**src/rtl/seq_bin2bcd.sv**
```systemverilog
// seq_bin2bcd
// Sequential double-dabble (shift-add-3) binary to packed BCD converter.
// One input bit is consumed per clock, so a conversion takes BIN_W cycles.
// The last completed result is held on bcd between conversions so a display
// driver can read it continuously.
//
// Ports:
//   clk        system clock, rising-edge active
//   rst        asynchronous reset, active-low
//   in_valid   bin is presented for conversion
//   bin        unsigned binary value, sampled only when accepted
//   in_ready   idle, a new value will be accepted on the next edge
//   busy       conversion in progress (always ~in_ready)
//   out_valid  one-cycle pulse: bcd has just been updated
//   bcd        packed BCD result, digit 0 (ones) in bits [3:0]
//
// State table:
//   state | meaning
//   IDLE  | waiting for in_valid; bcd holds the last result
//   SHIFT | shifting bin into the BCD scratch, one bit per clock
module seq_bin2bcd #(
  parameter int BIN_W  = 13,
  parameter int DIGITS = 4
) (
  input  logic                  clk,
  input  logic                  rst,
  input  logic                  in_valid,
  input  logic [BIN_W-1:0]      bin,
  output logic                  in_ready,
  output logic                  busy,
  output logic                  out_valid,
  output logic [4*DIGITS-1:0]   bcd
);

  localparam int BCD_W = 4 * DIGITS;
  localparam int CNT_W = $clog2(BIN_W + 1);
  localparam logic [CNT_W-1:0] CNT_LOAD = CNT_W'(BIN_W);
  localparam logic [CNT_W-1:0] CNT_ONE  = CNT_W'(1);

  // The largest binary input must fit in the requested number of digits.
  if ((2 ** BIN_W) - 1 >= 10 ** DIGITS) begin : gCfgCheck
    $error("seq_bin2bcd: BIN_W too wide for DIGITS");
  end

  typedef enum logic {
    IDLE  = 1'b0,
    SHIFT = 1'b1
  } stateT;

  stateT              state;
  stateT              stateNext;

  logic [BIN_W-1:0]   shiftReg;
  logic [BCD_W-1:0]   scratch;
  logic [BCD_W-1:0]   scratchAdj;
  logic [BCD_W-1:0]   scratchNext;
  logic [CNT_W-1:0]   bitCnt;
  logic [BCD_W-1:0]   bcdReg;
  logic               outValidReg;
  logic               lastBit;

  assign lastBit = (state == SHIFT) && (bitCnt == CNT_ONE);

  // Add-3 correction on every digit that is 5 or more, all in parallel, then
  // shift left one place with the binary MSB entering the ones digit. Digits
  // entering the add are at most 9, so the 4-bit sum never wraps.
  always_comb begin
    scratchAdj = scratch;
    for (int i = 0; i < DIGITS; i++) begin
      if (scratch[4*i +: 4] >= 4'd5) begin
        scratchAdj[4*i +: 4] = scratch[4*i +: 4] + 4'd3;
      end
    end
    scratchNext = (scratchAdj << 1) | BCD_W'(shiftReg[BIN_W-1]);
  end

  // State register
  always_ff @(posedge clk or negedge rst) begin
    if (!rst) begin
      state <= IDLE;
    end else begin
      state <= stateNext;
    end
  end

  // Next-state logic
  always_comb begin
    stateNext = state;
    case (state)
      IDLE:    if (in_valid) stateNext = SHIFT;
      SHIFT:   if (lastBit)  stateNext = IDLE;
      default: stateNext = IDLE;
    endcase
  end

  // Datapath: shift register, scratch digits, bit down-counter, result hold.
  always_ff @(posedge clk or negedge rst) begin
    if (!rst) begin
      shiftReg    <= '0;
      scratch     <= '0;
      bitCnt      <= '0;
      bcdReg      <= '0;
      outValidReg <= 1'b0;
    end else begin
      outValidReg <= 1'b0;
      case (state)
        IDLE: begin
          if (in_valid) begin
            shiftReg <= bin;
            scratch  <= '0;
            bitCnt   <= CNT_LOAD;
          end
        end
        SHIFT: begin
          scratch  <= scratchNext;
          shiftReg <= shiftReg << 1;
          bitCnt   <= bitCnt - CNT_ONE;
          // Only the final, fully shifted value ever reaches bcd.
          if (lastBit) begin
            bcdReg      <= scratchNext;
            outValidReg <= 1'b1;
          end
        end
        default: begin
          bitCnt <= '0;
        end
      endcase
    end
  end

  // Outputs are purely registered/state-decoded; nothing from in_valid or bin
  // reaches them combinationally.
  always_comb begin
    in_ready  = (state == IDLE);
    busy      = (state == SHIFT);
    out_valid = outValidReg;
    bcd       = bcdReg;
  end

endmodule

```
**config.mk**
```make
export PLATFORM = asap7
export DESIGN_NAME = seq_bin2bcd
export DESIGN_NICKNAME = d
export VERILOG_FILES = /design/src/rtl/seq_bin2bcd.sv
export SDC_FILE = /design/constraint.sdc
export NUM_CORES = 1
export LEC_CHECK = 0
export ABC_AREA = 1
export BUFFER_PORTS_ARGS = -buffer_cell BUFx2_ASAP7_75t_R
export CORE_UTILIZATION = 59
export CORNER = TC
export CTS_CLUSTER_DIAMETER = 25
export DETAILED_ROUTE_END_ITERATION = 8
export PLACE_DENSITY = 0.82
export RECOVER_POWER = 100
export REMOVE_ABC_BUFFERS = 1
export SLEW_MARGIN = 10
export SYNTH_ARGS = -nofsm -noshare
export SYNTH_HDL_FRONTEND = slang
export SYNTH_SLANG_ARGS = --single-unit
export TNS_END_PERCENT = 20
```
**constraint.sdc**
```tcl
# times in ps, capacitances in fF
create_clock -name clk -period 281 [get_ports clk]
set_input_delay 84.3 -clock clk [delete_from_list [all_inputs] [get_ports clk]]
set_output_delay 84.3 -clock clk [all_outputs]
set_load 5 [all_outputs]
```
==> impl_metrics.csv, run 1 <==
group,metric,value,unit
final_layout,area_added_between_synthesis_and_finish,17.20,%
global_routing,global_route.overflow_total,0,
final_layout,final_design_area_no_fill,47.28,um^2
timing,max_clock_freq,3629,MHz
place,port_buffers,34,
floorplanning,die_h,10.27,um
clock_network,tritoncts.num_buffers,5,
clock_network,worst_skew_pair.late_latency,56,ps
synth,postSynth.asyncResetShare,1.000,
clock_network,cts-root-buf,"BUFx2",
floorplanning,floorplan.initialDensity,0.6068,
critical_path,crit_path_top_delay_cell,"DFFASRHQNx1",
clock_network,clkTransAtPathRegs,41,ps
timing,grt_setup_unrepaired,"yes",
clock_network,cts_max_level,2,
timing,slew_viol_final,0,
timing,timing.clock.skew,5.669,ps
timing,max-slew-margin-rel,0.5430,
floorplanning,die_x,10.27,um
place,gp_routability_congestion,0.5427,
routing,detail_route.wirelength,655,um
routing,ant_nets,0,
critical_path,peak_per_stage_delay_on_the_critical_path,72,ps
routing,drtPass1Iterations,3,
critical_path,crit_required,197,ps
critical_path,path_class,"flip-flop to primary output",
floorplanning,core-area,66.48,um^2
clock_network,cts_tree,"built",
global_routing,number_of_global_route_vias_before_repair,2445,
critical_path,regToRegEndpoint,"bcd[13]",
global_routing,grt_pass1_wl,1.113,mm
final_layout,total_number_of_nets_in_the_final_design,377,
synth,synthTopCellsByArea,"DFFASRHQNx1 48%, AOI21x1 7.2%, NAND2x1 6.9%, NOR2x1 5.4%, OAI21x1 5.2%",
synth,yosys.cell_types.count,24,
power_and_ir_drop,power.density_cell_area,26020,mW/mm^2
timing,timing.final.hold_violations,0,
floorplanning,ioPinCount,35,
critical_path,worst_setup_path_end_kind,"primary output",
routing,routed_via_density,6.098,
hold_path,hold_path_class,"input port to asynchronous set/reset pin",
routing,vias,2561,
power_and_ir_drop,leakagePower,0.02852,uW
timing,timing.final.setup_violations,0,
synth,synth.cell_area,40.34,um^2
critical_path,critPathLaunchType,"flip-flop",
critical_path,worst-r2r-cell-count,7,
critical_path,critPathMaxFanout,5,
run_status,status,"finished, final reports clean",
synth,synth_largest_type_area_fraction,0.4792,
synth,ys_ff_latch,51,
critical_path,worstReg2RegStart,"busy",
global_routing,grt_use_total,0.07928,
synth,warning_count_from_the_yosys_run,1,
routing,detailedRoute.firstIterationViolations,37,
floorplanning,fp.dieArea,105.5,um^2
final_layout,multi_input_comb_area,17.66,um^2
timing,final_min_period_over_clock_period,0.9806,
critical_path,reg2reg_setup_slack,7,ps
power_and_ir_drop,max-vdd-ir-drop,5.448,mV
place,place_area,46.39,um^2
clock_network,cts_num_sinks,51,
job,cap_viol_max_count,0,
synth,synth_area_per_cell,0.1489,um^2
timing,hold_slack,29.47,ps
final_layout,final.fill_count,373,
final_layout,antenna_cells,0,
routing,remaining_drc_errors,0,
clock_network,cts.path.max_buffers,2,
final_layout,finish.utilization,0.7112,
final_layout,drive_gt1_frac,0.1972,
floorplanning,num_rows,30,
synth,synthesis.instances,271,
global_routing,pin_count_of_the_biggest_net_entering_global_routing,33,
critical_path,critical_path.cell_chain,"BUFx10 > BUFx2",
final_layout,register_area,19.33,um^2
synth,synth_area_leader_cell,"DFFASRHQNx1",
synth,synth_top_flop_cell,"DFFASRHQNx1",
synth,share_of_synthesized_area_occupied_by_flip_flops_and_latches,0.4792,
timing,tightest_slew,146.2,ps
place,hpwl,480.1,um
routing,wire_length_per_cell,1.560,um
timing,period_needed,275.5,ps
critical_path,arrival,191,ps
-- per-layer routing --
metal  share of wire  up-vias  track usage  wire [um]
M6                 0        0            0          0
M7                 0        -            0          0
M1                 -      987            -          -
M3              0.52      132       0.1666        343
M2              0.36     1425       0.1697        233
M5             0.020        0      0.01947         13
M4             0.098       17      0.03069         64
-- cell families (layout without fill, tap and decap cells) --
family / Yosys count / count (layout) / synth area share
and+or+nand+nor: 76 / 76 / 0.1796
other: 1 / 51 / 0.001084
DFF: 51 / 51 / 0.4792
buffers and inverters: 56 / 95 / 0.07915
xor gates and xnor gates: 10 / 10 / 0.03975
AOI/OAI and AO/OA: 77 / 77 / 0.2212
-- sequential cells by signal (all words and copies together) (netlist names) --
signal     cells
bcd           16
scratch       16
shiftReg      13
bitCnt         4
busy           1
out_valid      1
-- report_power, final --
part / total (uW) / internal, uW / leakage [uW] / switching [uW]
Combinational: 686 / 283 / 0.0192 / 403
Clock: 83.9 / 21.9 / 0.000409 / 62.0
Sequential: 460 / 366 / 0.00891 / 94.3
-- stage by stage --
step | TNS (ps) | power [uW] | worst slack, ps | cells
after floorplan | -4346 | 1032 | -136.6 | 308
final | 0 | 1230 | 5.458 | 420
after CTS | 0 | 1232 | 0.3034 | 420
after global placement | 0 | 1136 | 27.75 | 410
after global routing | -11.80 | 1278 | -2.395 | 420
after detailed placement | 0 | 1145 | 24.78 | 410
-- final cells by class --
| cell class | instances | share of cell area |
|---|---|---|
| Tie cell | 51 | 0.04718 |
| Multi-Input combinational cell | 163 | 0.3734 |
| Tap cell | 60 | 0.03700 |
| Clock buffer | 6 | 0.009251 |
| Timing Repair Buffer | 46 | 0.08141 |
| Inverter | 43 | 0.04286 |
| Sequential cell | 51 | 0.4089 |
-- synthesized netlist by cell type (all sizes together) (6+ instances only) --
| master | count |
|---|---|
| INV | 43 |
| DFFASRHQN | 51 |
| OAI22 | 11 |
| AO21 | 17 |
| NOR2 | 28 |
| OR3 | 6 |
| NAND2 | 33 |
| AOI21 | 25 |
| XOR2 | 10 |
| BUF | 13 |
| OAI21 | 18 |
-- how the worst max path moves through the flow --
stage | startpoint | to | slack [ps] | depth (start not counted)
finish | busy | in_ready | 5 | 2
global route | busy | in_ready | -2 | 2
CTS | busy | busy | 0.3 | 3
detailed placement | in_valid | bitCnt[1] | 25 | 5
global placement | busy | bitCnt[1] | 28 | 6
floorplan | busy | bitCnt[1] | -137 | 5
-- layout by cell type, fill, tap and decap left out --
| cell | Yosys | routed |
|---|---|---|
| INVx8 | 0 | 1 |
| AND2x2 | 4 | 4 |
| AO21x1 | 17 | 17 |
| DFFASRHQNx1 | 51 | 51 |
| OAI22x1 | 11 | 11 |
| OAI21x1 | 18 | 18 |
| NAND3x1 | 1 | 1 |
| NOR3x1 | 4 | 4 |
| NOR2x2 | 3 | 2 |
| OR3x1 | 6 | 6 |
| INVx3 | 2 | 1 |
| NAND2x1 | 32 | 33 |
| AOI21x1 | 25 | 25 |
| INVx2 | 1 | 1 |
| BUFx10 | 0 | 1 |
| XOR2x2 | 10 | 10 |
| AO22x1 | 4 | 4 |
| AOI22x1 | 2 | 2 |
| TIEHIx1 | 1 | 51 |
| INVx1 | 40 | 40 |
| BUFx3 | 2 | 7 |
| BUFx2 | 7 | 42 |
| BUFx12f | 0 | 1 |
| NOR2x1 | 25 | 26 |
| BUFx6f | 3 | 1 |
-- repair_timing --
item | in CTS | in global routing
resized for setup | 3 | 6
pin swaps | 0 | 0
setup buffers | 4 | 0
hold buffers | 0 | 0
setup endpoints to repair | 2 | 1
hold endpoints to repair | 0 | 0
-- critical path, delay by kind of cell (launching register included) --
kind / cells / cell delay (ps)
buffers and inverters: 2 / 61
DFF: 1 / 72
(Power assumes the default switching activity.)
==> inputs of run 2 (changes only) <==
Settings changed: PLACE_DENSITY 0.82 to 0.87.
==> impl_metrics.csv, run 2 (same netlist as run 1, synthesis figures left out) <==
group,metric,value,unit
timing,final_min_period_over_clock_period,0.9869,
clock_network,cts_tree,"built",
floorplanning,floorplan.initialDensity,0.6068,
power_and_ir_drop,power.density_cell_area,26130,mW/mm^2
routing,route.m4.wl,64,um
floorplanning,ioPinCount,35,
clock_network,cts_max_level,2,
hold_path,hold-path-cell-count,3,
timing,grt_setup_unrepaired,"yes",
clock_network,cts_num_sinks,51,
clock_network,clkTransAtPathRegs,45,ps
timing,max-slew-margin-rel,0.2425,
clock_network,cts.path.max_buffers,2,
timing,tightest_slew,242.4,ps
timing,hold_slack,37.51,ps
critical_path,path_class,"flip-flop to primary output",
job,cap_viol_max_count,0,
timing,timing.final.setup_violations,0,
critical_path,arrival,193,ps
final_layout,final_design_area_no_fill,47.44,um^2
routing,detailedRoute.firstIterationViolations,59,
timing,period_needed,277.3,ps
place,place.detailed.instances,410,
final_layout,total_number_of_nets_in_the_final_design,377,
final_layout,layout.cells.non_filler,421,
hold_path,hold_path_class,"input port to flip-flop",
run_status,status,"finished, final reports clean",
final_layout,final.fill_count,338,
place,hpwl,503.4,um
final_layout,commonest_non_fill_non_tap_cells_in_the_layout,"51 x DFFASRHQNx1, 51 x TIEHIx1, 40 x INVx1, 40 x BUFx2, 32 x NAND2x1",
power_and_ir_drop,leakagePower,0.02867,uW
critical_path,worst_setup_path_end_kind,"primary output",
critical_path,worst-r2r-cell-count,7,
routing,ant_nets,0,
timing,timing.final.hold_violations,0,
final_layout,antenna_cells,0,
power_and_ir_drop,max-vdd-ir-drop,5.762,mV
routing,vias,2595,
global_routing,grt_pass1_wl,1.150,mm
timing,timing.clock.skew,7.994,ps
routing,wl_m2,244,um
routing,drtPass1Iterations,3,
timing,slew_viol_final,0,
global_routing,number_of_global_route_vias_before_repair,2552,
routing,remaining_drc_errors,0,
floorplanning,fp.dieArea,105.5,um^2
clock_network,worst_skew_pair.late_latency,59,ps
final_layout,drive_gt1_frac,0.2050,
final_layout,area_added_between_synthesis_and_finish,17.60,%
critical_path,critPathLaunchType,"flip-flop",
critical_path,crit_required,197,ps
routing,route.m3.wl,357,um
place,gp_routability_congestion,0.5557,
floorplanning,die_x,10.27,um
routing,wire_length_per_cell,1.615,um
global_routing,global_route.overflow_total,0,
floorplanning,die_h,10.27,um
critical_path,critPathMaxFanout,6,
floorplanning,num_rows,30,
global_routing,grt_use_total,0.08244,
power_and_ir_drop,design_power_total,1240,uW
routing,detail_route.wirelength,680,um
clock_network,cts-root-buf,"BUFx2",
timing,max_clock_freq,3606,MHz
place,place_area,46.34,um^2
routing,routed_via_density,6.164,
place,port_buffers,34,
floorplanning,core-area,66.48,um^2
clock_network,tritoncts.num_buffers,5,
global_routing,pin_count_of_the_biggest_net_entering_global_routing,52,
-- run 2: metal layers --
layer,track usage,up-vias,part of all wire
M7,0,-,0
M6,0,0,0
M5,0.01830,0,0.019
M4,0.03331,14,0.094
M3,0.1735,149,0.53
M2,0.1768,1444,0.36
M1,-,988,-
-- run 2: worst paths after layout --
kind | start | to | slack, ps
worst max-delay path | busy | busy | 4
worst min-delay path | bin[7] | shiftReg[7] | 38
worst max register to register | busy | bcd[6] | 26
worst min register to register | shiftReg[2] | shiftReg[2] | 56
max in group asynchronous | rst | busy | 148
min in group asynchronous | rst | bcd[3] | 70
-- run 2: final cells by class --
cell class,count,area (um^2),share of cell area
Clock buffer,6,0.4374,0.009219
Clock inverter,1,0.07290,0.001537
Inverter,43,2.027,0.04272
Multi-Input combinational cell,163,17.77,0.3746
Sequential cell,51,19.33,0.4075
Tap cell,60,1.750,0.03688
Tie cell,51,2.231,0.04702
Timing Repair Buffer,46,3.820,0.08052
-- run 2: metrics by stage --
stage,TNS (ps),setup WS [ps],util
5_1_grt,-3.489,-2.427,0.7136
6_report,0,3.686,0.7136
2_1_floorplan,-4346,-136.6,-
3_5_place_dp,0,17.13,0.6969
3_3_place_gp,0,24.59,0.6969
4_1_cts,0,1.703,0.7107
-- run 2: worst max-delay path, stage by stage (launching register included) --
cell and delay [ps]:
DFFASRHQNx1 73, BUFx10 32, INVx8 10, BUFx12f 18
-- run 2: timing repair --
item,in CTS,in global routing
gates resized for setup,5,4
hold buffers,0,0
pin swaps,0,0
cloned,0,0
setup buffers,3,1
endpoints found under the setup margin,2,1
endpoints found under the hold margin,0,0
-- run 2: where the power goes --
group | total [uW] | internal, uW | switching [uW]
combinational | 690 | 283 | 407
clock | 88.9 | 23.3 | 65.6
sequential | 461 | 366 | 95.2
==> inputs of run 3 (changes only) <==
Settings changed: PLACE_DENSITY 0.87 to unset, PLACE_DENSITY_LB_ADDON set to 0.3.
==> impl_metrics.csv, run 3 (same netlist as run 1, synthesis figures left out) <==
group,metric,value,unit
run_status,status,"finished, final reports clean",
critical_path,critPathLaunchType,"flip-flop",
power_and_ir_drop,power.density_cell_area,26220,mW/mm^2
timing,timing.final.setup_violations,0,
critical_path,crit_required,197,ps
global_routing,pin_count_of_the_biggest_net_entering_global_routing,29,
job,cap_viol_max_count,0,
power_and_ir_drop,leakagePower,0.02961,uW
timing,tightest_slew,121.4,ps
critical_path,critPathMaxFanout,6,
critical_path,arrival,193,ps
floorplanning,die_h,10.27,um
floorplanning,fp.dieArea,105.5,um^2
timing,slew_viol_final,0,
routing,detailedRoute.firstIterationViolations,39,
critical_path,worst_setup_path_end_kind,"primary output",
final_layout,antenna_cells,0,
place,port_buffers,34,
global_routing,number_of_global_route_vias_before_repair,2458,
clock_network,cts_max_level,2,
power_and_ir_drop,max-vdd-ir-drop,5.464,mV
place,place.detailed.instances,409,
timing,grt_setup_unrepaired,"yes",
timing,setup_ws,3.872,ps
routing,wl_m2,237,um
routing,detail_route.wirelength,637,um
place,place_worst_setup_slack,16.16,ps
power_and_ir_drop,design_power_total,1257,uW
clock_network,cts_tree,"built",
clock_network,tritoncts.num_buffers,5,
clock_network,cts-root-buf,"BUFx2",
routing,remaining_drc_errors,0,
timing,max_clock_freq,3608,MHz
clock_network,clkTransAtPathRegs,50,ps
floorplanning,num_rows,30,
place,hpwl,465.2,um
global_routing,global_route.overflow_total,0,
timing,max-slew-margin-rel,0.6206,
timing,final_min_period_over_clock_period,0.9862,
critical_path,path_class,"flip-flop to primary output",
global_routing,grt_use_total,0.07870,
timing,period_needed,277.1,ps
routing,route.m3.wl,324,um
final_layout,drive_gt1_frac,0.2088,
clock_network,cts.path.max_buffers,2,
final_layout,total_number_of_nets_in_the_final_design,379,
floorplanning,floorplan.initialDensity,0.6068,
floorplanning,core-area,66.48,um^2
final_layout,area_added_between_synthesis_and_finish,18.86,%
clock_network,hold_buffers,0,
clock_network,cts_num_sinks,51,
final_layout,commonest_non_fill_non_tap_cells_in_the_layout,"51 x DFFASRHQNx1, 51 x TIEHIx1, 41 x INVx1, 39 x BUFx2, 32 x NAND2x1",
clock_network,worst_skew_pair.late_latency,60,ps
place,gp_routability_congestion,0.5298,
routing,drtPass1Iterations,3,
routing,routed_via_density,6.099,
global_routing,grt_pass1_wl,1.103,mm
routing,wire_length_per_cell,1.502,um
floorplanning,die_x,10.27,um
floorplanning,ioPinCount,35,
final_layout,layout.cells.non_filler,424,
timing,hold_slack,32.67,ps
timing,timing.clock.skew,7.414,ps
hold_path,hold_path_class,"input port to asynchronous set/reset pin",
routing,route.m4.wl,62,um
routing,ant_nets,0,
timing,timing.final.hold_violations,0,
routing,vias,2586,
==> run 3: worst max-delay path, stage by stage (launching register included) <==
cell and delay [ps]:
DFFASRHQNx1 74, BUFx10 32, INVx8 10, BUFx12f 17
==> run 3: area by class of cell <==
class | count | area, um^2
tie cells | 51 | 2.231
clock inverters | 2 | 0.1750
multi-input cells | 163 | 17.77
flip-flops and latches | 51 | 19.33
clock buffers | 6 | 0.5686
repair buffers | 48 | 4.112
well taps | 60 | 1.750
fillers | 369 | 18.53
inverters | 43 | 2.012
==> run 3: through the flow <==
step                      cell area (um^2)  setup TNS (ps)  utilization
final                                47.95               0       0.7213
after global routing                 47.95         -0.9143       0.7213
after CTS                            47.66               0       0.7169
after detailed placement             46.36               0       0.6974
after global placement               46.36               0       0.6974
after floorplan                      41.29           -4346            -
==> run 3: worst paths after layout <==
check	from	end	slack (ps)	cells past startpoint
setup / recovery	busy	busy	4	3
hold / removal	rst	scratch[2]	33	1
setup reg to reg	busy	bitCnt[3]	12	9
hold reg to reg	shiftReg[3]	shiftReg[3]	57	1
max in group asynchronous	rst	bitCnt[3]	154	2
min in group clk	bin[3]	shiftReg[3]	36	3
==> run 3: repair_timing <==
item	CTS	global route
endpoints found under the setup margin	2	2
resized for setup	8	3
cloned	0	0
setup buffers	3	4
==> run 3: routing by layer <==
metal | global-route usage | vias up | share of wire
M6 | 0 | 0 | 0
M2 | 0.1818 | 1428 | 0.37
M4 | 0.02433 | 22 | 0.097
M1 | - | 993 | -
M7 | 0 | - | 0
M5 | 0.01830 | 0 | 0.020
M3 | 0.1600 | 143 | 0.51
==> run 3: where the power goes <==
part,switching [uW],internal (uW)
Combinational,403,286
Clock,71.2,36.8
Sequential,95.0,365
Total,569,688
